$ cat config.mk
export PLATFORM = asap7
export DESIGN_NAME = apb_spi_master
export DESIGN_NICKNAME = d
export VERILOG_FILES = /design/src/rtl/apb_spi_pkg.sv /design/src/rtl/apb_spi_fifo.sv /design/src/rtl/apb_spi_master.sv
export SDC_FILE = /design/constraint.sdc
export NUM_CORES = 1
export LEC_CHECK = 0
export BUFFER_PORTS_ARGS = -buffer_cell BUFx4_ASAP7_75t_R
export CAP_MARGIN = 20
export CORE_MARGIN = 0.75
export CORE_UTILIZATION = 55
export CORNER = WC
export DETAILED_ROUTE_END_ITERATION = 7
export GPL_TIMING_DRIVEN = 1
export PLACE_DENSITY = 0.75
export SLEW_MARGIN = 20
export SYNTH_ARGS = -nofsm -noshare
export SYNTH_HDL_FRONTEND = slang
export SYNTH_SLANG_ARGS = --single-unit
$ cat constraint.sdc
# times in ps, capacitances in fF
create_clock -name i_pclk -period 1875 [get_ports i_pclk]
set_clock_uncertainty 10 [all_clocks]
set_input_delay 93.75 -clock i_pclk [delete_from_list [all_inputs] [get_ports i_pclk]]
set_output_delay 93.75 -clock i_pclk [all_outputs]
set_load 2 [all_outputs]
$ cat src/rtl/apb_spi_pkg.sv
// Register map, bit indices and engine state encoding shared by the apb_spi_master files.
package apb_spi_pkg;

  localparam logic [2:0] OffCr       = 3'd0;
  localparam logic [2:0] OffPresc    = 3'd1;
  localparam logic [2:0] OffIrqEn    = 3'd2;
  localparam logic [2:0] OffIrq      = 3'd3;
  localparam logic [2:0] OffDataTx   = 3'd4;
  localparam logic [2:0] OffDataRx   = 3'd5;
  localparam logic [2:0] OffSr       = 3'd6;
  localparam logic [2:0] OffUnmapped = 3'd7;

  localparam int unsigned CrSpien   = 0;
  localparam int unsigned CrFlushRx = 1;
  localparam int unsigned CrFlushTx = 2;

  localparam int unsigned IrqTrxDone = 0;
  localparam int unsigned IrqTxFull  = 1;

  typedef enum logic [1:0] {StIdle, StLoad, StShift} spi_state_e;

endpackage

$ cat src/rtl/apb_spi_fifo.sv
// Synchronous show-ahead FIFO; flush is a level that holds the FIFO empty.
module apb_spi_fifo #(
  parameter int unsigned Depth = 8,
  parameter int unsigned Width = 8,
  parameter int unsigned CntW  = $clog2(Depth) + 1
) (
  input  logic             i_clk,
  input  logic             i_rst,
  input  logic             i_push,
  input  logic [Width-1:0] i_wdata,
  input  logic             i_pop,
  input  logic             i_flush,
  output logic [Width-1:0] o_rdata,
  output logic             o_full,
  output logic             o_empty,
  output logic [CntW-1:0]  o_count
);

  localparam int unsigned PtrW = $clog2(Depth);

  logic [Width-1:0] r_mem [Depth];
  logic [PtrW-1:0]  r_wptr, r_rptr;
  logic [CntW-1:0]  r_count;
  logic             w_push, w_pop;

  assign w_pop  = i_pop & (r_count != '0);
  // A pop in the same cycle frees a slot, so a push into a full FIFO is still accepted.
  assign w_push = i_push & ((r_count != CntW'(Depth)) | w_pop);

  always_ff @(posedge i_clk or posedge i_rst) begin
    if (i_rst) begin
      r_wptr  <= '0;
      r_rptr  <= '0;
      r_count <= '0;
    end else if (i_flush) begin
      r_wptr  <= '0;
      r_rptr  <= '0;
      r_count <= '0;
    end else begin
      if (w_push) r_wptr <= r_wptr + PtrW'(1);
      if (w_pop)  r_rptr <= r_rptr + PtrW'(1);
      case ({w_push, w_pop})
        2'b10:   r_count <= r_count + CntW'(1);
        2'b01:   r_count <= r_count - CntW'(1);
        default: r_count <= r_count;
      endcase
    end
  end

  always_ff @(posedge i_clk) begin
    if (w_push && !i_flush) r_mem[r_wptr] <= i_wdata;
  end

  assign o_rdata = r_mem[r_rptr];
  assign o_full  = (r_count == CntW'(Depth));
  assign o_empty = (r_count == '0);
  assign o_count = r_count;

endmodule

$ cat src/rtl/apb_spi_master.sv
// APB3 slave driving a mode-0, MSB-first, 8-bit SPI master with TX/RX FIFOs and a level IRQ.
// Define APBSPI_PSLVERR_EN to report error responses on pslverr.
module apb_spi_master
  import apb_spi_pkg::*;
#(
  parameter int unsigned APB_ADDR_WIDTH = 32,
  parameter int unsigned FIFO_DEPTH     = 8
) (
  input  logic                      i_pclk,
  input  logic                      i_preset,
  input  logic [APB_ADDR_WIDTH-1:0] i_paddr,
  input  logic                      i_psel,
  input  logic                      i_penable,
  input  logic                      i_pwrite,
  input  logic [31:0]               i_pwdata,
  output logic [31:0]               o_prdata,
  output logic                      o_pready,
  output logic                      o_pslverr,
  output logic                      o_sclk,
  output logic                      o_mosi,
  input  logic                      i_miso,
  output logic                      o_cs_n,
  output logic                      o_irq
);

  localparam int unsigned CntW = $clog2(FIFO_DEPTH) + 1;

  logic [2:0]  w_off;
  logic        w_acc, w_wr, w_rd;
  logic [2:0]  r_cr;
  logic [15:0] r_presc;
  logic [1:0]  r_irq_en, r_irq, w_irq_nxt;

  logic            w_tx_push, w_tx_pop, w_tx_full, w_tx_empty, w_tx_avail, w_tx_fill;
  logic [7:0]      w_tx_rdata, w_rx_rdata;
  logic [CntW-1:0] w_tx_count, w_rx_count;
  logic            w_rx_push, w_rx_pop, w_rx_full, w_rx_empty;

  spi_state_e  r_state, w_state_nxt;
  logic [15:0] r_div, w_div_nxt;
  logic [2:0]  r_bit, w_bit_nxt;
  logic [7:0]  r_tx, w_tx_nxt, r_rx, w_rx_nxt;
  logic        r_sclk, w_sclk_nxt, r_mosi, w_mosi_nxt, r_cs_n, w_cs_n_nxt, w_done;

  assign w_off      = i_paddr[4:2];
  assign w_acc      = i_psel & i_penable;
  assign w_wr       = w_acc & i_pwrite;
  assign w_rd       = w_acc & ~i_pwrite;
  assign w_tx_push  = w_wr & (w_off == OffDataTx) & ~w_tx_full;
  assign w_rx_pop   = w_rd & (w_off == OffDataRx) & ~w_rx_empty;
  assign w_tx_avail = ~w_tx_empty & ~r_cr[CrFlushTx];
  // TX_FULL fires on the push that takes the FIFO to its last free slot.
  assign w_tx_fill  = w_tx_push & ~w_tx_pop & ~r_cr[CrFlushTx] &
                      (w_tx_count == CntW'(FIFO_DEPTH - 1));

  apb_spi_fifo #(.Depth(FIFO_DEPTH), .Width(8)) u_tx_fifo (
    .i_clk(i_pclk), .i_rst(i_preset), .i_push(w_tx_push), .i_wdata(i_pwdata[7:0]),
    .i_pop(w_tx_pop), .i_flush(r_cr[CrFlushTx]), .o_rdata(w_tx_rdata), .o_full(w_tx_full),
    .o_empty(w_tx_empty), .o_count(w_tx_count)
  );

  apb_spi_fifo #(.Depth(FIFO_DEPTH), .Width(8)) u_rx_fifo (
    .i_clk(i_pclk), .i_rst(i_preset), .i_push(w_rx_push), .i_wdata(r_rx),
    .i_pop(w_rx_pop), .i_flush(r_cr[CrFlushRx]), .o_rdata(w_rx_rdata), .o_full(w_rx_full),
    .o_empty(w_rx_empty), .o_count(w_rx_count)
  );

  // Hardware set wins over a simultaneous clear-write.
  always_comb begin
    w_irq_nxt = r_irq;
    if (w_wr && (w_off == OffIrq)) w_irq_nxt = r_irq & i_pwdata[1:0];
    if (w_done)    w_irq_nxt[IrqTrxDone] = 1'b1;
    if (w_tx_fill) w_irq_nxt[IrqTxFull]  = 1'b1;
  end

  always_ff @(posedge i_pclk or posedge i_preset) begin
    if (i_preset) begin
      r_cr     <= '0;
      r_presc  <= '0;
      r_irq_en <= '0;
      r_irq    <= '0;
    end else begin
      r_irq <= w_irq_nxt;
      if (w_wr) begin
        case (w_off)
          OffCr:    r_cr     <= i_pwdata[2:0];
          OffPresc: r_presc  <= i_pwdata[15:0];
          OffIrqEn: r_irq_en <= i_pwdata[1:0];
          default:  ;
        endcase
      end
    end
  end

  always_comb begin
    o_prdata = '0;
    if (i_psel && !i_pwrite) begin
      case (w_off)
        OffCr:     o_prdata[2:0]  = r_cr;
        OffPresc:  o_prdata[15:0] = r_presc;
        OffIrqEn:  o_prdata[1:0]  = r_irq_en;
        OffIrq:    o_prdata[1:0]  = r_irq;
        OffDataRx: if (!w_rx_empty) o_prdata[7:0] = w_rx_rdata;
        OffSr:     o_prdata[4:0]  = {r_state != StIdle, w_rx_full, w_rx_empty, w_tx_full,
                                     w_tx_empty};
        default:   ;
      endcase
    end
  end

`ifdef APBSPI_PSLVERR_EN
  assign o_pslverr = w_acc & ((w_off == OffUnmapped) |
                              (i_pwrite & (w_off == OffDataTx) & w_tx_full) |
                              (~i_pwrite & (w_off == OffDataRx) & w_rx_empty));
`else
  assign o_pslverr = 1'b0;
`endif

  // Engine: each SHIFT half-period lasts PRESC+1 cycles; rise samples miso, fall moves mosi.
  always_comb begin
    w_state_nxt = r_state;
    w_div_nxt   = r_div;
    w_bit_nxt   = r_bit;
    w_tx_nxt    = r_tx;
    w_rx_nxt    = r_rx;
    w_sclk_nxt  = r_sclk;
    w_mosi_nxt  = r_mosi;
    w_cs_n_nxt  = r_cs_n;
    w_tx_pop    = 1'b0;
    w_rx_push   = 1'b0;
    w_done      = 1'b0;
    unique case (r_state)
      StIdle: begin
        if (r_cr[CrSpien] && w_tx_avail) begin
          w_tx_pop    = 1'b1;
          w_tx_nxt    = w_tx_rdata;
          w_mosi_nxt  = w_tx_rdata[7];
          w_cs_n_nxt  = 1'b0;
          w_state_nxt = StLoad;
        end
      end
      StLoad: begin
        w_div_nxt   = '0;
        w_bit_nxt   = '0;
        w_state_nxt = StShift;
      end
      StShift: begin
        if (r_div != r_presc) begin
          w_div_nxt = r_div + 16'd1;
        end else begin
          w_div_nxt  = '0;
          w_sclk_nxt = ~r_sclk;
          if (!r_sclk) begin
            w_rx_nxt = {r_rx[6:0], i_miso};
          end else if (r_bit != 3'd7) begin
            w_bit_nxt  = r_bit + 3'd1;
            w_tx_nxt   = {r_tx[6:0], 1'b0};
            w_mosi_nxt = r_tx[6];
          end else begin
            w_rx_push = 1'b1;
            if (r_cr[CrSpien] && w_tx_avail) begin
              w_tx_pop    = 1'b1;
              w_tx_nxt    = w_tx_rdata;
              w_mosi_nxt  = w_tx_rdata[7];
              w_state_nxt = StLoad;
            end else begin
              w_cs_n_nxt  = 1'b1;
              w_mosi_nxt  = 1'b0;
              w_done      = 1'b1;
              w_state_nxt = StIdle;
            end
          end
        end
      end
      default: w_state_nxt = StIdle;
    endcase
  end

  always_ff @(posedge i_pclk or posedge i_preset) begin
    if (i_preset) begin
      r_state <= StIdle;
      r_div   <= '0;
      r_bit   <= '0;
      r_tx    <= '0;
      r_rx    <= '0;
      r_sclk  <= 1'b0;
      r_mosi  <= 1'b0;
      r_cs_n  <= 1'b1;
    end else begin
      r_state <= w_state_nxt;
      r_div   <= w_div_nxt;
      r_bit   <= w_bit_nxt;
      r_tx    <= w_tx_nxt;
      r_rx    <= w_rx_nxt;
      r_sclk  <= w_sclk_nxt;
      r_mosi  <= w_mosi_nxt;
      r_cs_n  <= w_cs_n_nxt;
    end
  end

  assign o_pready = 1'b1;
  assign o_sclk   = r_sclk;
  assign o_mosi   = r_mosi;
  assign o_cs_n   = r_cs_n;
  assign o_irq    = |(r_irq & r_irq_en);

  logic w_unused;
  assign w_unused = ^{i_paddr[APB_ADDR_WIDTH-1:5], i_paddr[1:0], i_pwdata[31:16], w_rx_count};

endmodule

==> impl_metrics.json <==
{
  "yosys.area_share.xor_xnor": 0.0284,
  "clk_pin_slew_worst_paths_ps": 24,
  "drc": 0,
  "die_w_um": 18.8,
  "rsz0062_at_grt": "no",
  "clock_latency_ps": 144,
  "dieArea_sq_um": 353,
  "cts.path.max_buffers": 3,
  "netSwitchingFraction": 0.279,
  "layout-drive-gt1-share": 0.336,
  "grt_usage": 0.105,
  "cp_max_fo": 19,
  "cts_tree": "done",
  "critPathSlowestCell": "INVx1",
  "period_share": 0.401,
  "clkSinkCount": 210,
  "vias": 10900,
  "wl_um": 3060,
  "p_int_uw": 175,
  "maxCapViolCount": 0,
  "yosys_register_bits": 210,
  "gp_congestion": 0.562,
  "grt_overflow": 0,
  "slew_headroom": 0.243,
  "diodes": 0,
  "cts-root-buf": "BUFx4",
  "min_from": "i_pwdata[15]",
  "final_cell_count_no_fill": 1473,
  "synth_compound_area_frac": 0.216,
  "fin_crit_ps": 753,
  "grt_max_degree": 65,
  "ios": 108,
  "worstPathCellList": "BUFx2, INVx1, OA211x2, OR3x1, AND3x1, OA21x2, BUFx4",
  "yosys.area_share.simple": 0.254,
  "io_buffers": 44,
  "area.growth.synth_to_final_pct": 7.92,
  "leakagePower_nw": 2290,
  "seq_area_frac_synth": 0.416,
  "synth_fa_ha_area_frac": 0.00372,
  "p_clk_frac": 0.351,
  "final_util": 0.604,
  "final_nets": 1399,
  "syn_area_sq_um": 165,
  "comb_power_share": 0.202,
  "worstMarginPinSlew_ps": 242,
  "multi_input_area_sq_um": 82.6,
  "whs_ps": 10.9,
  "timing.rr.start": "r_div[8]",
  "cp-end-kind": "primary output",
  "hold_viol": 0,
  "seq_area_sq_um": 68.4,
  "post-place-cells": 1400,
  "grt_pass1_wl_um": 4810,
  "power.switching_uw": 68.6,
  "rr_endpoint": "u_rx_fifo.o_count[3]",
  "firstDrtPassIters": 4,
  "die_h_um": 18.8,
  "outcome": "completed",
  "preCtsSetupSlack_ps": 1157,
  "dpl.hpwl_um": 2090,
  "critPathKind": "reg2out",
  "critPathMaxStageDelay_ps": 92,
  "design.core.area_sq_um": 294,
  "synth_warnings": 1,
  "setup-tns-final_ps": 0,
  "cp.required_ps": 1771,
  "via_per_inst": 7.39,
  "std_cell_rows": 63,
  "wl_per_cell_um": 2.08,
  "max_freq_mhz": 1330,
  "setup_violations": 0,
  "synthCells": 1233,
  "drtAntennaViolNets": 0,
  "min_path_type": "in2reg",
  "layout_setup_ws_ps": 1122,
  "initial_core_util": 0.560,
  "ctsHtreeMaxLevel": 1,
  "critPathTopFamily": "buffers and inverters",
  "rrSetupSlack_ps": 1147,
  "avgSynthCellArea_sq_um": 0.134,
  "nFillCells": 1571,
  "p_seq_frac": 0.447,
  "grt_pass1_vias": 9650,
  "post_cts_resized": 0,
  "synth_comb_area_leader": "simple AND/OR/NAND/NOR gates",
  "crit_buf_inv": 3,
  "drtIter0Drc": 234,
  "hold_end": "r_presc[15]",
  "cts_buffers": 27,
  "start_kind": "register",
  "worst_ep_arrival_time_ps": 649,
  "final-max-slew-violation-count": 0,
  "reg2reg_depth": 13,
  "p_per_area_nw_per_um2": 1380,
  "hold_depth": 3,
  "vdd_ir_drop_max_uv": 524,
  "ys_types": 44
}
## Yosys cell counts (all sizes together)
library cell  count  area share
AND2             90       0.055
AOI211            1      0.0011
AND4              9      0.0056
TIELO             1     0.00027
OA211            63       0.045
OR5               5      0.0035
OR4              24       0.015
AO211             1      0.0014
DFFHQN          128        0.23
AOI22             2      0.0018
XNOR2            11       0.011
BUF             106       0.052
NAND2           177       0.094
NOR2             30       0.017
OA21            123       0.076
OR3              51       0.027
OAI21            17       0.012
AO21             28       0.015
AO22              7      0.0056
OR2              18      0.0096
XOR2             18       0.018
DFFASRHQN        82        0.19
AO32             10      0.0071
NOR3              3      0.0029
INV             110       0.030
TIEHI             1     0.00027
AND5              5      0.0035
OAI22             4      0.0035
AOI21            65       0.046
FA                3      0.0037
AND3             39       0.021
AOI221            1      0.0012
## worst register-to-register path, delay by kind of cell (launching register included)
| family | cells | stage delay [ps] |
|---|---|---|
| compound gates | 1 | 31 |
| xor+xnor | 1 | 59 |
| fa+ha+maj | 2 | 77 |
| buf+inv | 3 | 101 |
| flops | 1 | 132 |
| simple gates | 6 | 288 |
## per-stage QoR
| step | power [mW] | area (sq um) |
|---|---|---|
| 2_1_floorplan | 0.156 | 169 |
| 3_3_place_gp | 0.160 | 169 |
| 3_5_place_dp | 0.161 | 169 |
| 4_1_cts | 0.246 | 177 |
| 5_1_grt | 0.253 | 178 |
| 6_report | 0.246 | 178 |
## cell families (layout without fill, tap and decap cells)
family | count (synthesis) | count (layout)
adders and majority gates | 3 | 3
xor gates and xnor gates | 29 | 29
DFF | 210 | 210
AOI/OAI and AO/OA | 322 | 322
other | 2 | 100
and+or+nand+nor | 451 | 451
buffers and inverters | 216 | 232
## layout make-up
type | count | share of cell area
tap | 126 | 0.0207
inverter | 110 | 0.0281
clock buffer | 47 | 0.0366
multi-input combinational | 805 | 0.465
timing repair buffer | 72 | 0.0389
clock inverter | 3 | 0.00107
tie | 100 | 0.0246
sequential | 210 | 0.385
## state kept, by name (all words and copies together) (netlist names)
name	count
u_rx_fifo.r_mem	64
u_tx_fifo.r_mem	64
r_div	16
r_presc	16
r_rx	8
r_tx	7
u_rx_fifo.o_count	4
u_tx_fifo.o_count	4
r_bit	3
r_cr	3
u_rx_fifo.r_rptr	3
u_rx_fifo.r_wptr	3
u_tx_fifo.r_rptr	3
u_tx_fifo.r_wptr	3
r_irq	2
r_irq_en	2
r_state	2
o_cs_n	1
o_mosi	1
o_sclk	1
## repair_timing
action	CTS	global route
endpoints found under the hold margin	92	12
setup buffers	0	0
hold buffers	16	3
endpoints found under the setup margin	0	0
## layer usage
metal / global-route usage / wire [um] / vias up
M7: 0 / 0 / -
M6: 0 / 0 / 0
M5: 0.0193 / 73 / 0
M4: 0.0178 / 277 / 67
M3: 0.207 / 1450 / 569
M2: 0.272 / 1260 / 6055
M1: - / - / 4189
## power groups by stage
stage | Clock (mW) | Combinational [mW] | Sequential, mW
final | 0.0863 | 0.0496 | 0.110
after global routing | 0.0908 | 0.0520 | 0.111
after CTS | 0.0872 | 0.0483 | 0.110
after detailed placement | 0 | 0.0477 | 0.113
after global placement | 0 | 0.0473 | 0.113
after floorplan | 0 | 0.0454 | 0.110
## placed cells by master, fill, tap and decap left out, types with 5 or more instances in the layout
cell type    instances
TIELOx1             17
XOR2x2              17
OA21x2             123
AOI21x1             65
TIEHIx1             83
NOR2x1              28
OR2x2               18
AND2x4              21
AO21x1              28
BUFx4               50
OA211x2             63
DFFHQNx1           128
XNOR2x2             10
AND2x2              69
BUFx4f               6
AND5x1               5
AND4x1               9
AO32x1              10
NAND2x1            177
BUFx8               25
AND3x1              39
INVx1              107
OR4x1               22
OR3x1               50
OR5x1                5
DFFASRHQNx1         82
OAI21x1             17
AO22x1               7
BUFx2               32
## how the worst max path moves through the flow
stage	from	end	slack, ps	depth (start not counted)
after CTS	u_rx_fifo.r_rptr[1]	o_prdata[0]	1118	7
after floorplan	r_div[0]	u_rx_fifo.o_count[3]	1216	13
after detailed placement	r_div[8]	u_rx_fifo.o_count[3]	1157	13
after global routing	u_rx_fifo.r_rptr[1]	o_prdata[0]	1089	7
after global placement	r_div[8]	u_rx_fifo.o_count[3]	1163	13
final	u_rx_fifo.r_rptr[1]	o_prdata[2]	1122	7
(Power assumes the default switching activity.)
